`src/rtl/uart_mem_cmd_bridge.sv`:
```
// Byte-stream command engine: parses R/W/B frames from the rx FIFO, issues single-word
// SDRAM requests, and streams read data or acknowledgement bytes back to the tx FIFO.
module uart_mem_cmd_bridge #(
  parameter int DATA_W      = 16,
  parameter int ADR_W       = 24,
  parameter int TIMEOUT_CYC = 1330000
) (
  input  logic              CLK_133MHZ,
  input  logic              rst,
  input  logic [7:0]        i_rx_dat,
  input  logic              i_rx_stb,
  output logic              o_rx_ack,
  output logic [7:0]        o_tx_dat,
  output logic              o_tx_stb,
  input  logic              i_tx_ack,
  output logic              o_req_stb,
  output logic              o_req_we,
  output logic [ADR_W-1:0]  o_req_adr,
  output logic [DATA_W-1:0] o_req_wdata,
  input  logic              i_req_ack,
  input  logic              i_rsp_rd_stb,
  input  logic [DATA_W-1:0] i_rsp_rd_data,
  input  logic              i_rsp_wt_stb,
  output logic              o_rsp_ack,
  output logic [3:0]        o_status,
  output logic [7:0]        o_err_cnt
);
  localparam int DB = DATA_W / 8;
  localparam int AB = (ADR_W + 7) / 8;
  localparam int TW = $clog2(TIMEOUT_CYC);
  localparam logic [TW-1:0] TMO_LAST = TW'(TIMEOUT_CYC - 1);

  localparam logic [3:0] S_IDLE = 4'd0;
  localparam logic [3:0] S_ADDR = 4'd1;
  localparam logic [3:0] S_DATA = 4'd2;
  localparam logic [3:0] S_LEN  = 4'd3;
  localparam logic [3:0] S_REQ  = 4'd4;
  localparam logic [3:0] S_WAIT = 4'd5;
  localparam logic [3:0] S_SEND = 4'd6;
  localparam logic [3:0] S_ACKB = 4'd7;
  localparam logic [3:0] S_ERRB = 4'd8;

  logic [3:0]        r_state;
  logic              r_rx_ack, r_tx_stb, r_req_stb, r_rsp_ack;
  logic [7:0]        r_tx_dat;
  logic              r_we, r_burst;
  logic [ADR_W-1:0]  r_adr;
  logic [DATA_W-1:0] r_wdata, r_rdata;
  logic [3:0]        r_fcnt;
  logic [7:0]        r_len;
  logic [TW-1:0]     r_tmo;
  logic              r_tmo_st, r_bad_st, r_done_tgl;
  logic [7:0]        r_err_cnt;

  logic              w_frame, w_rx_ok, w_rx_xfer, w_tx_xfer, w_req_xfer;
  logic              w_rsp_hit, w_rsp_xfer, w_tmo_hit;
  logic [DATA_W-1:0] w_rdata_nxt;

  assign w_frame     = (r_state == S_ADDR) || (r_state == S_DATA) || (r_state == S_LEN);
  assign w_rx_ok     = w_frame || (r_state == S_IDLE);
  assign w_rx_xfer   = r_rx_ack && i_rx_stb;
  assign w_tx_xfer   = r_tx_stb && i_tx_ack;
  assign w_req_xfer  = r_req_stb && i_req_ack;
  assign w_rsp_hit   = r_we ? i_rsp_wt_stb : i_rsp_rd_stb;
  assign w_rsp_xfer  = r_rsp_ack && w_rsp_hit;
  assign w_tmo_hit   = w_frame && !w_rx_xfer && (r_tmo == TMO_LAST);
  assign w_rdata_nxt = r_rdata << 8;

  assign o_rx_ack    = r_rx_ack;
  assign o_tx_dat    = r_tx_dat;
  assign o_tx_stb    = r_tx_stb;
  assign o_req_stb   = r_req_stb;
  assign o_req_we    = r_we;
  assign o_req_adr   = r_adr;
  assign o_req_wdata = r_wdata;
  assign o_rsp_ack   = r_rsp_ack;
  assign o_status    = {r_done_tgl, r_bad_st, r_tmo_st, (r_state != S_IDLE)};
  assign o_err_cnt   = r_err_cnt;

  always_ff @(posedge CLK_133MHZ or posedge rst) begin
    if (rst) begin
      r_state    <= S_IDLE;
      r_rx_ack   <= 1'b0;
      r_tx_stb   <= 1'b0;
      r_tx_dat   <= '0;
      r_req_stb  <= 1'b0;
      r_rsp_ack  <= 1'b0;
      r_we       <= 1'b0;
      r_burst    <= 1'b0;
      r_adr      <= '0;
      r_wdata    <= '0;
      r_rdata    <= '0;
      r_fcnt     <= '0;
      r_len      <= '0;
      r_tmo      <= '0;
      r_tmo_st   <= 1'b0;
      r_bad_st   <= 1'b0;
      r_done_tgl <= 1'b0;
      r_err_cnt  <= '0;
    end else begin
      // Acks are single-cycle pulses, so at most one byte/response per two cycles.
      r_rx_ack  <= w_rx_ok && i_rx_stb && !r_rx_ack && !w_tmo_hit;
      r_rsp_ack <= (r_state == S_WAIT) && w_rsp_hit && !r_rsp_ack;
      r_tmo     <= (w_frame && !w_rx_xfer) ? r_tmo + TW'(1) : '0;

      case (r_state)
        S_IDLE: if (w_rx_xfer) begin
          r_fcnt <= 4'(AB - 1);
          r_len  <= '0;
          case (i_rx_dat)
            8'h52: begin r_we <= 1'b0; r_burst <= 1'b0; r_state <= S_ADDR; end
            8'h57: begin r_we <= 1'b1; r_burst <= 1'b0; r_state <= S_ADDR; end
            8'h42: begin r_we <= 1'b0; r_burst <= 1'b1; r_state <= S_ADDR; end
            default: begin
              r_bad_st <= 1'b1;
              if (r_err_cnt != 8'hFF) r_err_cnt <= r_err_cnt + 8'd1;
              r_tx_dat <= 8'h45;
              r_tx_stb <= 1'b1;
              r_state  <= S_ERRB;
            end
          endcase
        end
        S_ADDR: if (w_rx_xfer) begin
          r_adr <= ADR_W'({r_adr, i_rx_dat});
          if (r_fcnt != 4'd0) begin
            r_fcnt <= r_fcnt - 4'd1;
          end else if (r_we) begin
            r_fcnt  <= 4'(DB - 1);
            r_state <= S_DATA;
          end else if (r_burst) begin
            r_state <= S_LEN;
          end else begin
            r_req_stb <= 1'b1;
            r_state   <= S_REQ;
          end
        end
        S_DATA: if (w_rx_xfer) begin
          r_wdata <= DATA_W'({r_wdata, i_rx_dat});
          if (r_fcnt != 4'd0) begin
            r_fcnt <= r_fcnt - 4'd1;
          end else begin
            r_req_stb <= 1'b1;
            r_state   <= S_REQ;
          end
        end
        S_LEN: if (w_rx_xfer) begin
          r_len     <= i_rx_dat;
          r_req_stb <= 1'b1;
          r_state   <= S_REQ;
        end
        S_REQ: if (w_req_xfer) begin
          r_req_stb <= 1'b0;
          r_state   <= S_WAIT;
        end
        S_WAIT: if (w_rsp_xfer) begin
          r_tx_stb <= 1'b1;
          if (r_we) begin
            r_tx_dat <= 8'h4B;
            r_state  <= S_ACKB;
          end else begin
            r_rdata  <= i_rsp_rd_data;
            r_tx_dat <= i_rsp_rd_data[DATA_W-1 -: 8];
            r_fcnt   <= 4'(DB - 1);
            r_state  <= S_SEND;
          end
        end
        S_SEND: if (w_tx_xfer) begin
          if (r_fcnt != 4'd0) begin
            r_rdata  <= w_rdata_nxt;
            r_tx_dat <= w_rdata_nxt[DATA_W-1 -: 8];
            r_fcnt   <= r_fcnt - 4'd1;
          end else begin
            r_tx_stb <= 1'b0;
            if (r_len != 8'd0) begin
              r_adr     <= r_adr + ADR_W'(1);
              r_len     <= r_len - 8'd1;
              r_req_stb <= 1'b1;
              r_state   <= S_REQ;
            end else begin
              r_done_tgl <= ~r_done_tgl;
              r_state    <= S_IDLE;
            end
          end
        end
        S_ACKB: if (w_tx_xfer) begin
          r_tx_stb   <= 1'b0;
          r_done_tgl <= ~r_done_tgl;
          r_state    <= S_IDLE;
        end
        S_ERRB: if (w_tx_xfer) begin
          r_tx_stb <= 1'b0;
          r_state  <= S_IDLE;
        end
        default: r_state <= S_IDLE;
      endcase

      // A stalled frame is dropped silently; only the sticky flag and counter record it.
      if (w_tmo_hit) begin
        r_tmo_st <= 1'b1;
        if (r_err_cnt != 8'hFF) r_err_cnt <= r_err_cnt + 8'd1;
        r_state  <= S_IDLE;
      end
    end
  end
endmodule

```
`config.mk`:
```
export PLATFORM = ihp-sg13g2
export DESIGN_NAME = uart_mem_cmd_bridge
export DESIGN_NICKNAME = d
export VERILOG_FILES = /design/src/rtl/uart_mem_cmd_bridge.sv
export SDC_FILE = /design/constraint.sdc
export NUM_CORES = 1
export LEC_CHECK = 0
export ABC_CLOCK_PERIOD_IN_PS = 2300
export BUFFER_PORTS_ARGS = -buffer_cell sg13g2_buf_2
export CORE_ASPECT_RATIO = 1.75
export CORE_UTILIZATION = 45
export CTS_BUF_LIST = sg13g2_buf_4 sg13g2_buf_8
export DETAILED_ROUTE_END_ITERATION = 12
export PLACE_DENSITY = 0.72
export SLEW_MARGIN = 20
export SYNTH_ARGS = -nofsm -noshare
export SYNTH_HDL_FRONTEND = slang
export SYNTH_SLANG_ARGS = --single-unit
```
`constraint.sdc`:
```
create_clock -name CLK_133MHZ -period 2.3 [get_ports CLK_133MHZ]
set_input_delay 0.345 -clock CLK_133MHZ [delete_from_list [all_inputs] [get_ports CLK_133MHZ]]
set_output_delay 0.345 -clock CLK_133MHZ [all_outputs]
set_load 0.01 [all_outputs]
```
`ihp-sg13g2_excerpts/config.mk`:
```
# Excerpt of ihp-sg13g2/config.mk
# A value set with ?= is a default, which the design's own settings replace.
export DONT_USE_CELLS += \
sg13g2_lgcp_1 \
sg13g2_sighold \
sg13g2_slgcp_1 \
sg13g2_dfrbp_2
export IO_PLACER_V ?= Metal2
export IO_PLACER_H ?= Metal3
export CORE_MARGIN ?= 17.5
export PLACE_DENSITY ?= 0.65
export MIN_ROUTING_LAYER    ?= Metal2
export MAX_ROUTING_LAYER    ?= Metal5
```
`ihp-sg13g2_excerpts/tech.lef`:
```
# Excerpt of ihp-sg13g2/lef/sg13g2_tech.lef
LAYER Metal1
  TYPE ROUTING ;
  DIRECTION HORIZONTAL ;
  PITCH 0.42 ;
  WIDTH 0.16 ;
END Metal1
LAYER Metal2
  TYPE ROUTING ;
  DIRECTION VERTICAL ;
  PITCH 0.48 ;
  WIDTH 0.20 ;
END Metal2
LAYER Metal3
  TYPE ROUTING ;
  DIRECTION HORIZONTAL ;
  PITCH 0.42 ;
  WIDTH 0.20 ;
END Metal3
LAYER Metal4
  TYPE ROUTING ;
  DIRECTION VERTICAL ;
  PITCH 0.48 ;
  WIDTH 0.20 ;
END Metal4
LAYER Metal5
  TYPE ROUTING ;
  DIRECTION HORIZONTAL ;
  PITCH 0.42 ;
  WIDTH 0.20 ;
END Metal5
# Excerpt of ihp-sg13g2/lef/sg13g2_stdcell.lef
SITE CoreSite
  CLASS CORE ;
  SIZE 0.48 BY 3.78 ;
END CoreSite
```
`ihp-sg13g2_excerpts/setRC.tcl`:
```
# Excerpt of ihp-sg13g2/setRC.tcl
# Resistance in kohm and capacitance in pF, per um of wire. Final timing uses extracted values instead.
set_layer_rc -layer Metal2 -resistance 2.53519E-03 -capacitance 1.69121E-04
set_layer_rc -layer Metal3 -resistance 1.54329E-03 -capacitance 1.82832E-04
set_layer_rc -layer Metal4 -resistance 6.31424E-04 -capacitance 1.66454E-04
set_layer_rc -layer Metal5 -resistance 6.84051E-04 -capacitance 8.57431E-05
set_wire_rc -signal -resistance 2.07259E-03 -capacitance 1.73072E-04
set_wire_rc -clock -resistance 2.48603E-03 -capacitance 1.44812E-04
```
`ihp-sg13g2_excerpts/cells.lib`:
```
/* Parts of the Liberty data used for synthesis and timing (excerpt, values as in the source). It
   holds, for a selection of cell families, the type with the most total area after synthesis. It
   also covers part of the worst setup path after layout. Some of that path's arcs have their delay
   table, with only the index points near the path's slews and loads. Where several tables fit an
   arc's edges, the slowest sets its delay; tables that set no delay on this path are left out.
   Everything else is left out. */
/* ihp-sg13g2/lib/sg13g2_stdcell_typ_1p20V_25C.lib */
library (sg13g2_stdcell_typ_1p20V_25C) {
  delay_model : table_lookup;
  capacitive_load_unit (1,pf);
  leakage_power_unit : "1pW";
  time_unit : "1ns";
  voltage_unit : "1V";
  nom_temperature : 25;
  nom_voltage : 1.2;
  operating_conditions (sg13g2_stdcell_typ_1p20V_25C) {
    process : 1;
    temperature : 25;
    voltage : 1.2;
  }
  lu_table_template (TIMING_DELAY_7x7ds1) {
    variable_1 : input_net_transition;
    variable_2 : total_output_net_capacitance;
  }
  cell (sg13g2_a21oi_1) {
    area : 9.072;
    pin (Y) {
      direction : "output";
      function : "!((A1*A2)+B1)";
      timing () {
        related_pin : "A1";
        timing_sense : negative_unate;
        timing_type : combinational;
        cell_fall (TIMING_DELAY_7x7ds1) {
          index_1 ("0.0966, 0.174, 0.3294");
          index_2 ("0.001, 0.0234");
          values ( \
            "0.0686326, 0.176287", \
            "0.0868663, 0.213236", \
            "0.112125, 0.271752" \
          );
        }
      }
    }
    pin (A1) {
      direction : "input";
      capacitance : 0.00301392;
      rise_capacitance : 0.00298592;
      fall_capacitance : 0.00304192;
    }
    pin (A2) {
      direction : "input";
      capacitance : 0.00304949;
      rise_capacitance : 0.00309582;
      fall_capacitance : 0.00300316;
    }
    pin (B1) {
      direction : "input";
      capacitance : 0.00287829;
      rise_capacitance : 0.0029488;
      fall_capacitance : 0.00280779;
    }
  }
  cell (sg13g2_a22oi_1) {
    area : 10.8486;
    pin (Y) {
      direction : "output";
      function : "!((A1*A2)+(B1*B2))";
      timing () {
        related_pin : "B2";
        timing_sense : negative_unate;
        timing_type : combinational;
        when : "(A1 * !A2)";
        cell_fall (TIMING_DELAY_7x7ds1) {
          index_1 ("0.0186, 0.0966");
          index_2 ("0.001, 0.0234");
          values ( \
            "0.0346027, 0.128508", \
            "0.0598503, 0.170419" \
          );
        }
      }
    }
    pin (A1) {
      direction : "input";
      capacitance : 0.00310361;
      rise_capacitance : 0.00308057;
      fall_capacitance : 0.00312665;
    }
    pin (A2) {
      direction : "input";
      capacitance : 0.00309569;
      rise_capacitance : 0.00314706;
      fall_capacitance : 0.00304433;
    }
    pin (B1) {
      direction : "input";
      capacitance : 0.00303787;
      rise_capacitance : 0.00317505;
      fall_capacitance : 0.0029007;
    }
    pin (B2) {
      direction : "input";
      capacitance : 0.00301539;
      rise_capacitance : 0.00307879;
      fall_capacitance : 0.002952;
    }
  }
  cell (sg13g2_buf_1) {
    area : 7.2576;
    pin (X) {
      direction : "output";
      function : "A";
      timing () {
        related_pin : "A";
        timing_sense : positive_unate;
        timing_type : combinational;
        cell_rise (TIMING_DELAY_7x7ds1) {
          index_1 ("0.0966, 0.174, 0.3294, 0.6408");
          index_2 ("0.0234, 0.039");
          values ( \
            "0.149228, 0.192875", \
            "0.170779, 0.214343", \
            "0.202704, 0.246186", \
            "0.249008, 0.292117" \
          );
        }
      }
    }
    pin (A) {
      direction : "input";
      capacitance : 0.00226339;
      rise_capacitance : 0.00229273;
      fall_capacitance : 0.00223405;
    }
  }
  cell (sg13g2_dfrbpq_1) {
    area : 48.9888;
    cell_leakage_power : 510.516;
    pin (Q) {
      direction : "output";
      function : "IQ";
      timing () {
        related_pin : "CLK";
        timing_sense : non_unate;
        timing_type : rising_edge;
        cell_fall (TIMING_DELAY_7x7ds1) {
          index_1 ("0.0186, 0.0966, 0.174");
          index_2 ("0.0234, 0.039, 0.0648");
          values ( \
            "0.209118, 0.243731, 0.300859", \
            "0.246853, 0.281603, 0.338701", \
            "0.272107, 0.306819, 0.363899" \
          );
        }
      }
    }
    pin (CLK) {
      direction : "input";
      capacitance : 0.00276968;
      rise_capacitance : 0.00296935;
      fall_capacitance : 0.00253673;
    }
    pin (D) {
      direction : "input";
      capacitance : 0.00141962;
      rise_capacitance : 0.00140953;
      fall_capacitance : 0.00142972;
    }
    pin (RESET_B) {
      direction : "input";
      capacitance : 0.00508666;
      rise_capacitance : 0.00509659;
      fall_capacitance : 0.00507838;
    }
    ff (IQ,IQN) {
      clear : "RESET_B'";
      clocked_on : "CLK";
      next_state : "D";
    }
  }
  cell (sg13g2_mux2_1) {
    area : 18.144;
    cell_leakage_power : 246.339;
    pin (X) {
      direction : "output";
      function : "(!S*A0)+(S*A1)";
    }
    pin (A0) {
      direction : "input";
      capacitance : 0.00278055;
      rise_capacitance : 0.00282301;
      fall_capacitance : 0.00273808;
    }
    pin (A1) {
      direction : "input";
      capacitance : 0.00288461;
      rise_capacitance : 0.0029269;
      fall_capacitance : 0.00284232;
    }
    pin (S) {
      direction : "input";
      capacitance : 0.00505031;
      rise_capacitance : 0.00509659;
      fall_capacitance : 0.00500403;
    }
  }
  cell (sg13g2_nor2_1) {
    area : 7.2576;
    pin (Y) {
      direction : "output";
      function : "!(A+B)";
      timing () {
        related_pin : "A";
        timing_sense : negative_unate;
        timing_type : combinational;
        cell_rise (TIMING_DELAY_7x7ds1) {
          index_1 ("0.0186, 0.0966, 0.174");
          index_2 ("0.001, 0.0234");
          values ( \
            "0.0419479, 0.172917", \
            "0.0656106, 0.20404", \
            "0.078468, 0.231196" \
          );
        }
      }
    }
    pin (A) {
      direction : "input";
      capacitance : 0.00304068;
      rise_capacitance : 0.00301218;
      fall_capacitance : 0.00306918;
    }
    pin (B) {
      direction : "input";
      capacitance : 0.00291906;
      rise_capacitance : 0.00299277;
      fall_capacitance : 0.00284534;
    }
  }
  cell (sg13g2_nor3_2) {
    area : 16.3296;
    pin (Y) {
      direction : "output";
      function : "!(A+B+C)";
      timing () {
        related_pin : "B";
        timing_sense : negative_unate;
        timing_type : combinational;
        cell_rise (TIMING_DELAY_7x7ds1) {
          index_1 ("0.0186, 0.0966, 0.174");
          index_2 ("0.001, 0.0468");
          values ( \
            "0.0646975, 0.269395", \
            "0.0892436, 0.298488", \
            "0.103805, 0.324675" \
          );
        }
      }
    }
    pin (A) {
      direction : "input";
      capacitance : 0.00575969;
      rise_capacitance : 0.00569391;
      fall_capacitance : 0.00582547;
    }
    pin (B) {
      direction : "input";
      capacitance : 0.0057518;
      rise_capacitance : 0.00575015;
      fall_capacitance : 0.00575344;
    }
    pin (C) {
      direction : "input";
      capacitance : 0.00557185;
      rise_capacitance : 0.00574315;
      fall_capacitance : 0.00540054;
    }
  }
  cell (sg13g2_o21ai_1) {
    area : 9.072;
    cell_leakage_power : 126.64;
    pin (Y) {
      direction : "output";
      function : "!((A1+A2)*B1)";
    }
    pin (A1) {
      direction : "input";
      capacitance : 0.00337155;
      rise_capacitance : 0.00346418;
      fall_capacitance : 0.00327892;
    }
    pin (A2) {
      direction : "input";
      capacitance : 0.0033406;
      rise_capacitance : 0.00352754;
      fall_capacitance : 0.00315366;
    }
    pin (B1) {
      direction : "input";
      capacitance : 0.00320963;
      rise_capacitance : 0.00329962;
      fall_capacitance : 0.00311964;
    }
  }
  cell (sg13g2_or4_1) {
    area : 14.5152;
    pin (X) {
      direction : "output";
      function : "(A+B+C+D)";
      timing () {
        related_pin : "B";
        timing_sense : positive_unate;
        timing_type : combinational;
        cell_fall (TIMING_DELAY_7x7ds1) {
          index_1 ("0.0186, 0.0966, 0.174");
          index_2 ("0.0234, 0.039, 0.0648");
          values ( \
            "0.268258, 0.309495, 0.371542", \
            "0.294941, 0.336359, 0.39829", \
            "0.315357, 0.35701, 0.419156" \
          );
        }
      }
    }
    pin (A) {
      direction : "input";
      capacitance : 0.00258785;
      rise_capacitance : 0.00260102;
      fall_capacitance : 0.00257468;
    }
    pin (B) {
      direction : "input";
      capacitance : 0.00249715;
      rise_capacitance : 0.00253225;
      fall_capacitance : 0.00246206;
    }
    pin (C) {
      direction : "input";
      capacitance : 0.00246439;
      rise_capacitance : 0.00251537;
      fall_capacitance : 0.00241342;
    }
    pin (D) {
      direction : "input";
      capacitance : 0.00238229;
      rise_capacitance : 0.00248657;
      fall_capacitance : 0.00227801;
    }
  }
}
```
; Yosys cells after proc, flatten, opt, wreduce, memory -nomap -nowiden
; Cells that the tools add are included.
[op_classes]
n_addsub = 5
n_eq_ne = 44
n_reduce_logical = 49
n_bitwise = 2
n_mux = 85
[op_table]
columns = cell, n
row1 = 8-bit two-way mux, 21
row2 = 24-bit two-way mux, 4
row3 = 4-bit two-way mux, 22
row4 = 24-bit case mux with 2 select lines, 1
row5 = 8-bit case mux with 3 select lines, 2
row6 = 2-bit inequality test (second input constant), 18
row7 = 4-bit case mux with 8 select lines, 1
row8 = 3-bit inequality test (second input constant), 10
row9 = 24-bit by 1-bit adder with 24-bit output (second input constant), 1
row10 = 8-bit by 7-bit equality test with 1-bit output (second input constant), 3
row11 = 1-bit two-way mux, 23
row12 = 21-bit by 1-bit adder with 21-bit output (second input constant), 1
row13 = 21-bit equality test (second input constant), 1
row14 = 21-bit two-way mux, 1
row15 = 4-bit case mux with 5 select lines, 1
row16 = 4-bit by 3-bit equality test with 1-bit output (second input constant), 4
row17 = 8-bit case mux with 2 select lines, 1
row18 = 5-bit AND reduction, 3
row19 = 12-bit AND reduction, 1
row20 = 6-bit AND reduction, 2
row21 = 4-bit nonzero test, 3
row22 = 1-bit logical AND, 11
row23 = 11-bit AND reduction, 1
row24 = 2-bit nonzero test, 5
row25 = 27 further kinds, 44
[totals]
register_bits = 110
elab_cells = 203
output_inout_bits = 65

; Depth between registers and ports, before layout
[depth]
ltp_word = 7
ltp_mapped = 11

; Least setup slack after synthesis
; Ideal clock, no wire load.
[synth_timing]
path_kind = input to register
start = input port i_rx_stb
end = register r_err_cnt[5], in the netlist o_err_cnt[5]
required_time_ns = 2.178
stages = 7
slack_ns = 0.927
arrival_ns = 1.251
setup_time_ns = 0.122
path_cell_list = and2_1 -> nor4_1 -> and4_1 -> buf_2 -> a21oi_2 -> nor4_2 -> mux2_1
[synth_between]
elab_chain_len = 5
word_cells_on_any_way = 8
[synth_lines]
columns = element, line
row1 = "start, declared", 11  ; input logic i_rx_stb,
row2 = 1-bit logical AND (*), 61  ; assign w_rx_xfer = r_rx_ack && i_rx_stb;
row3 = 8-bit two-way mux / 1-bit zero test (equally long branches), "107, 66"
row4 = 8-bit two-way mux / 1-bit logical AND (equally long branches), "106, 66"
row5 = 8-bit two-way mux / 1-bit logical AND (equally long branches), "200, 66"
row6 = 8-bit two-way mux (*), 198  ; if (w_tmo_hit) begin
row7 = "end signal, assigned", 116  ; if (r_err_cnt != 8'hFF) r_err_cnt <= r_err_cnt + 8'd1;
row8 = "end signal, assigned", 200  ; if (r_err_cnt != 8'hFF) r_err_cnt <= r_err_cnt + 8'd1;
row9 = "end, declared", 53  ; logic [7:0] r_err_cnt;
; Mark *: on every way between the ends. The rest lies on a longest branch, timed or not.
; A chain may end at the register's enable or synchronous reset.

; Final worst setup path
[layout_timing]
start = register r_fcnt[0]
end = register r_adr[19], in the netlist o_req_adr[19]
[layout_between]
elab_chain_len = 3
[layout_lines]
columns = element, line
row1 = "start, declared", 49  ; logic [3:0] r_fcnt;
row2 = "start signal, assigned", 108  ; r_fcnt <= 4'(AB - 1);
row3 = "start signal, assigned", 126  ; r_fcnt <= r_fcnt - 4'd1;
row4 = "start signal, assigned", 128  ; r_fcnt <= 4'(DB - 1);
row5 = 4-bit nonzero test, 168  ; if (r_fcnt != 4'd0) begin
row6 = 2-bit inequality test (no source line), --
row7 = 5-bit AND reduction (no source line), --
row8 = "end signal, assigned", 124  ; r_adr <= ADR_W'({r_adr, i_rx_dat});
row9 = "end signal, assigned", 175  ; r_adr <= r_adr + ADR_W'(1);
row10 = "end, declared", 47  ; logic [ADR_W-1:0] r_adr;
; Every way passes these cells.

; Use of the excerpt's cells after synthesis
[synth_cell_usage]
columns = cell, n, total_area_um2
row1 = dfrbpq_1, 110, 5388.8
row2 = mux2_1, 34, 616.9
row3 = o21ai_1, 66, 598.8
row4 = a21oi_1, 52, 471.7
row5 = a22oi_1, 31, 336.3
row6 = nor2_1, 45, 326.6
row7 = buf_1, 26, 188.7
row8 = nor3_2, 2, 32.7
row9 = or4_1, 2, 29.0
row10 = types not in the excerpt (25), 312, 3082.7
row11 = total, 680, 11072.1

; Worst setup path after layout, arc by arc
; Extracted parasitics: loads include the wires, and delays are computed at the effective capacitance, not at the whole load.
[layout_path_start]
path_kind = register to register
launch_clock_arrival_ns = 0.2274
[layout_path_arcs]
columns = cell, arc, edge_in_out, wire_delay_in_ns, input_slew_ns, fanout, load_pF, arc_delay_ns
row1 = dfrbpq_1, CLK to Q, rise to fall, 0.0000, 0.0342, 6, 0.0260, 0.2223
row2 = or4_1, B to X, fall to fall, 0.0002, 0.0855, 6, 0.0342, 0.3195
row3 = nor3_2, B to Y, fall to rise, 0.0007, 0.1357, 1, 0.0038, 0.1096
row4 = a22oi_1, B2 to Y, rise to fall, 0.0000, 0.0764, 4, 0.0187, 0.1373
row5 = nor2_1, A to Y, fall to rise, 0.0001, 0.1318, 5, 0.0223, 0.2092
row6 = buf_1, A to X, rise to rise, 0.0002, 0.2035, 6, 0.0283, 0.1904
row7 = buf_1, A to X, rise to rise, 0.0006, 0.1222, 8, 0.0342, 0.1862
row8 = a21oi_1, A1 to Y, rise to fall, 0.0004, 0.1450, 1, 0.0087, 0.1209
row9 = a21oi_1, B1 to Y, fall to rise, 0.0001, 0.0862, 1, 0.0045, 0.0899
[layout_capture]
arrival_ns = 1.8153
required_time_ns = 2.3986
slack_ns = 0.5833

==> flow_summary.json <==
{
  "hp-class": "reg2reg",
  "p_per_area_nw_per_um2": 408,
  "design_area_um2": 12200,
  "fmax_mhz": 583,
  "fin_crit_sh_pct": 74.6,
  "cts_tree": "built",
  "tapCellCount": 0,
  "ant_nets": 0,
  "syn-cell-area_um2": 11100,
  "firstDrtPassIters": 4,
  "grt_max_degree": 17,
  "final.setup_skew_ns": 0.00896,
  "fin_ws_ns": 0.583,
  "clock_latency_ns": 0.23,
  "vias_per_cell": 6.88,
  "nNetsFinal": 833,
  "yosys-top-cells-area": "dfrbpq_1 49%, mux2_1 5.6%, o21ai_1 5.4%",
  "tightest_slew_ns": 0.528,
  "min_from": "r_done_tgl",
  "setup_viol": 0,
  "synth_fp_nets": 711,
  "die-area_um2": 37200,
  "syn_inst": 680,
  "drv_fanout": 1,
  "rr_endpoint": "o_req_adr[19]",
  "rows": 54,
  "regToRegSetupSlack_ns": 0.58,
  "port_buffers": 95,
  "clk_pin_slew_ns": 0.03,
  "cts.sinks": 110,
  "antenna_cells": 0,
  "drc": 0,
  "ys_seq_elements": 110,
  "grt_pass1_vias": 5226,
  "die-width_um": 154,
  "rsz0062_at_grt": "no",
  "antenna_found_initial": 0,
  "fin_crit_ns": 1.72,
  "drive_gt1_share_pct": 16.3,
  "maxSlewHeadroom_pct": 78.9,
  "grt_use_total_pct": 8.46,
  "fillers": 1376,
  "end_kind": "flip-flop",
  "wirelength_mm": 23.2,
  "hold_buffers": 0,
  "finalHoldViolCount": 0,
  "crit_arrival_ns": 1.82,
  "ys_warn_count": 1,
  "cp.required_ns": 2.40,
  "root_buffer": "buf_8",
  "peakVddDrop_mv": 6.21,
  "synth_cell_type_count": 34,
  "grt_pass1_wl_mm": 36.1,
  "coreArea_um2": 24100,
  "drt_iter0_markers": 328,
  "clockBufferDepth": 2,
  "slew_viol_final": 0,
  "fin_tns_setup_ns": 0,
  "layout_common_cells": "110 x dfrbpq_1, 96 x buf_2, 66 x o21ai_1",
  "synth_seq_area_share_pct": 48.7,
  "cts_setup_buffers": 0,
  "die_h_um": 243,
  "failed_checks": "max-fanout violations",
  "cts_resized": 0,
  "reg2reg_depth": 8,
  "criticalPathCategory": "reg2reg",
  "hpwl_mm": 18.7,
  "gp_congestion": 0.494,
  "via_count": 5521,
  "areaGrowthSynthToFinish_pct": 10.5,
  "final_common_cell": "dfrbpq_1",
  "holdPathStages": 1,
  "yosysTopAreaCell": "dfrbpq_1",
  "syn_area_per_cell_um2": 16.3,
  "floorplan.initialDensity_pct": 45.9,
  "p_leak_nw": 800,
  "cts_inserted_buffers": 17,
  "maxCapViolCount": 0,
  "placed_area_um2": 11800,
  "gr-total-overflow": 0,
  "htree_levels": 4,
  "min_delay_worst_endpoint": "r_done_tgl",
  "status": "finished, violations left",
  "worstReg2RegStart": "r_fcnt[0]",
  "pin_count": 96,
  "dp_slack_ns": 0.630,
  "start_kind": "flip-flop",
  "synth_top_area_share_pct": 48.7,
  "worstPathMaxFanout": 8,
  "routedWlPerCell_um": 28.9
}
==> power breakdown <==
| part | switching [mW] | internal, mW | total [mW] |
|---|---|---|---|
| Clock | 0.460 | 0.542 | 1.00 |
| Sequential | 0.186 | 2.86 | 3.05 |
| Combinational | 0.545 | 0.400 | 0.945 |
==> critical path: stages, from the launching register on <==
cell	delay [ns]
dfrbpq_1	0.22
or4_1	0.32
nor3_2	0.11
a22oi_1	0.14
nor2_1	0.21
buf_1	0.19
buf_1	0.19
a21oi_1	0.12
a21oi_1	0.09
==> sequential cells by signal (all words and copies together) (netlist names) <==
name,count
o_req_adr,24
r_tmo,21
o_req_wdata,16
o_err_cnt,8
o_tx_dat,8
r_len,8
r_rdata,8
r_fcnt,4
r_state,4
o_req_stb,1
o_req_we,1
o_rsp_ack,1
o_rx_ack,1
o_tx_stb,1
r_bad_st,1
r_burst,1
r_done_tgl,1
r_tmo_st,1
==> layout make-up <==
cell class / instances / area [um2] / area share, %
sequential: 110 / 5390 / 44.0
multi-input combinational: 479 / 4920 / 40.2
timing repair buffer: 155 / 1300 / 10.6
clock buffer: 17 / 401 / 3.28
inverter: 39 / 214 / 1.75
clock inverter: 2 / 10.9 / 0.0890
==> synthesized netlist by cell type (all sizes together) <==
master    n
dfrbpq  110
o21ai    66
nand2    65
a21oi    53
buf      52
nor2     49
inv      39
mux2     34
a22oi    31
nand3    29
nor3     20
a21o     16
nor4     15
nand4    13
nor2b    13
and2     12
nand2b   12
xnor2    11
or2       9
and3      8
and4      8
xor2      8
nand3b    3
or3       2
or4       2
==> metrics by stage <==
stage	hold WS [ns]	total power [mW]	utilization [%]	std cells
2_1_floorplan	0.258	3.70	-	680
3_3_place_gp	0.275	3.97	49.1	783
3_5_place_dp	0.279	4.01	49.1	783
4_1_cts	0.270	5.01	50.8	802
5_1_grt	0.278	5.20	50.8	802
6_report	0.280	5.00	50.8	802
==> routing by layer <==
layer / wire length (um) / global-route usage, % / vias up
Metal5: 0 / 0 / -
Metal2: 13300 / 24.9 / 2600
Metal3: 8640 / 10.7 / 220
Metal4: 1280 / 0.0738 / 0
Metal1: - / - / 2701
==> worst max path at each step <==
stage	start	to	cells after the start
after global routing	r_state[0]	r_fcnt[1]	8
after detailed placement	r_fcnt[0]	o_req_adr[19]	8
after floorplan	rst	o_err_cnt[0]	1
after CTS	r_state[0]	r_fcnt[1]	8
after global placement	r_state[3]	r_fcnt[1]	8
final	r_fcnt[0]	o_req_adr[19]	8
==> kinds of logic after synthesis <==
logic type | share of synthesized area (%)
simple gates | 21.7
flops | 48.7
mux | 5.57
buf+inv | 6.87
compound gates | 14.7
xor+xnor | 2.49
Power figures use the tool's default switching activity.
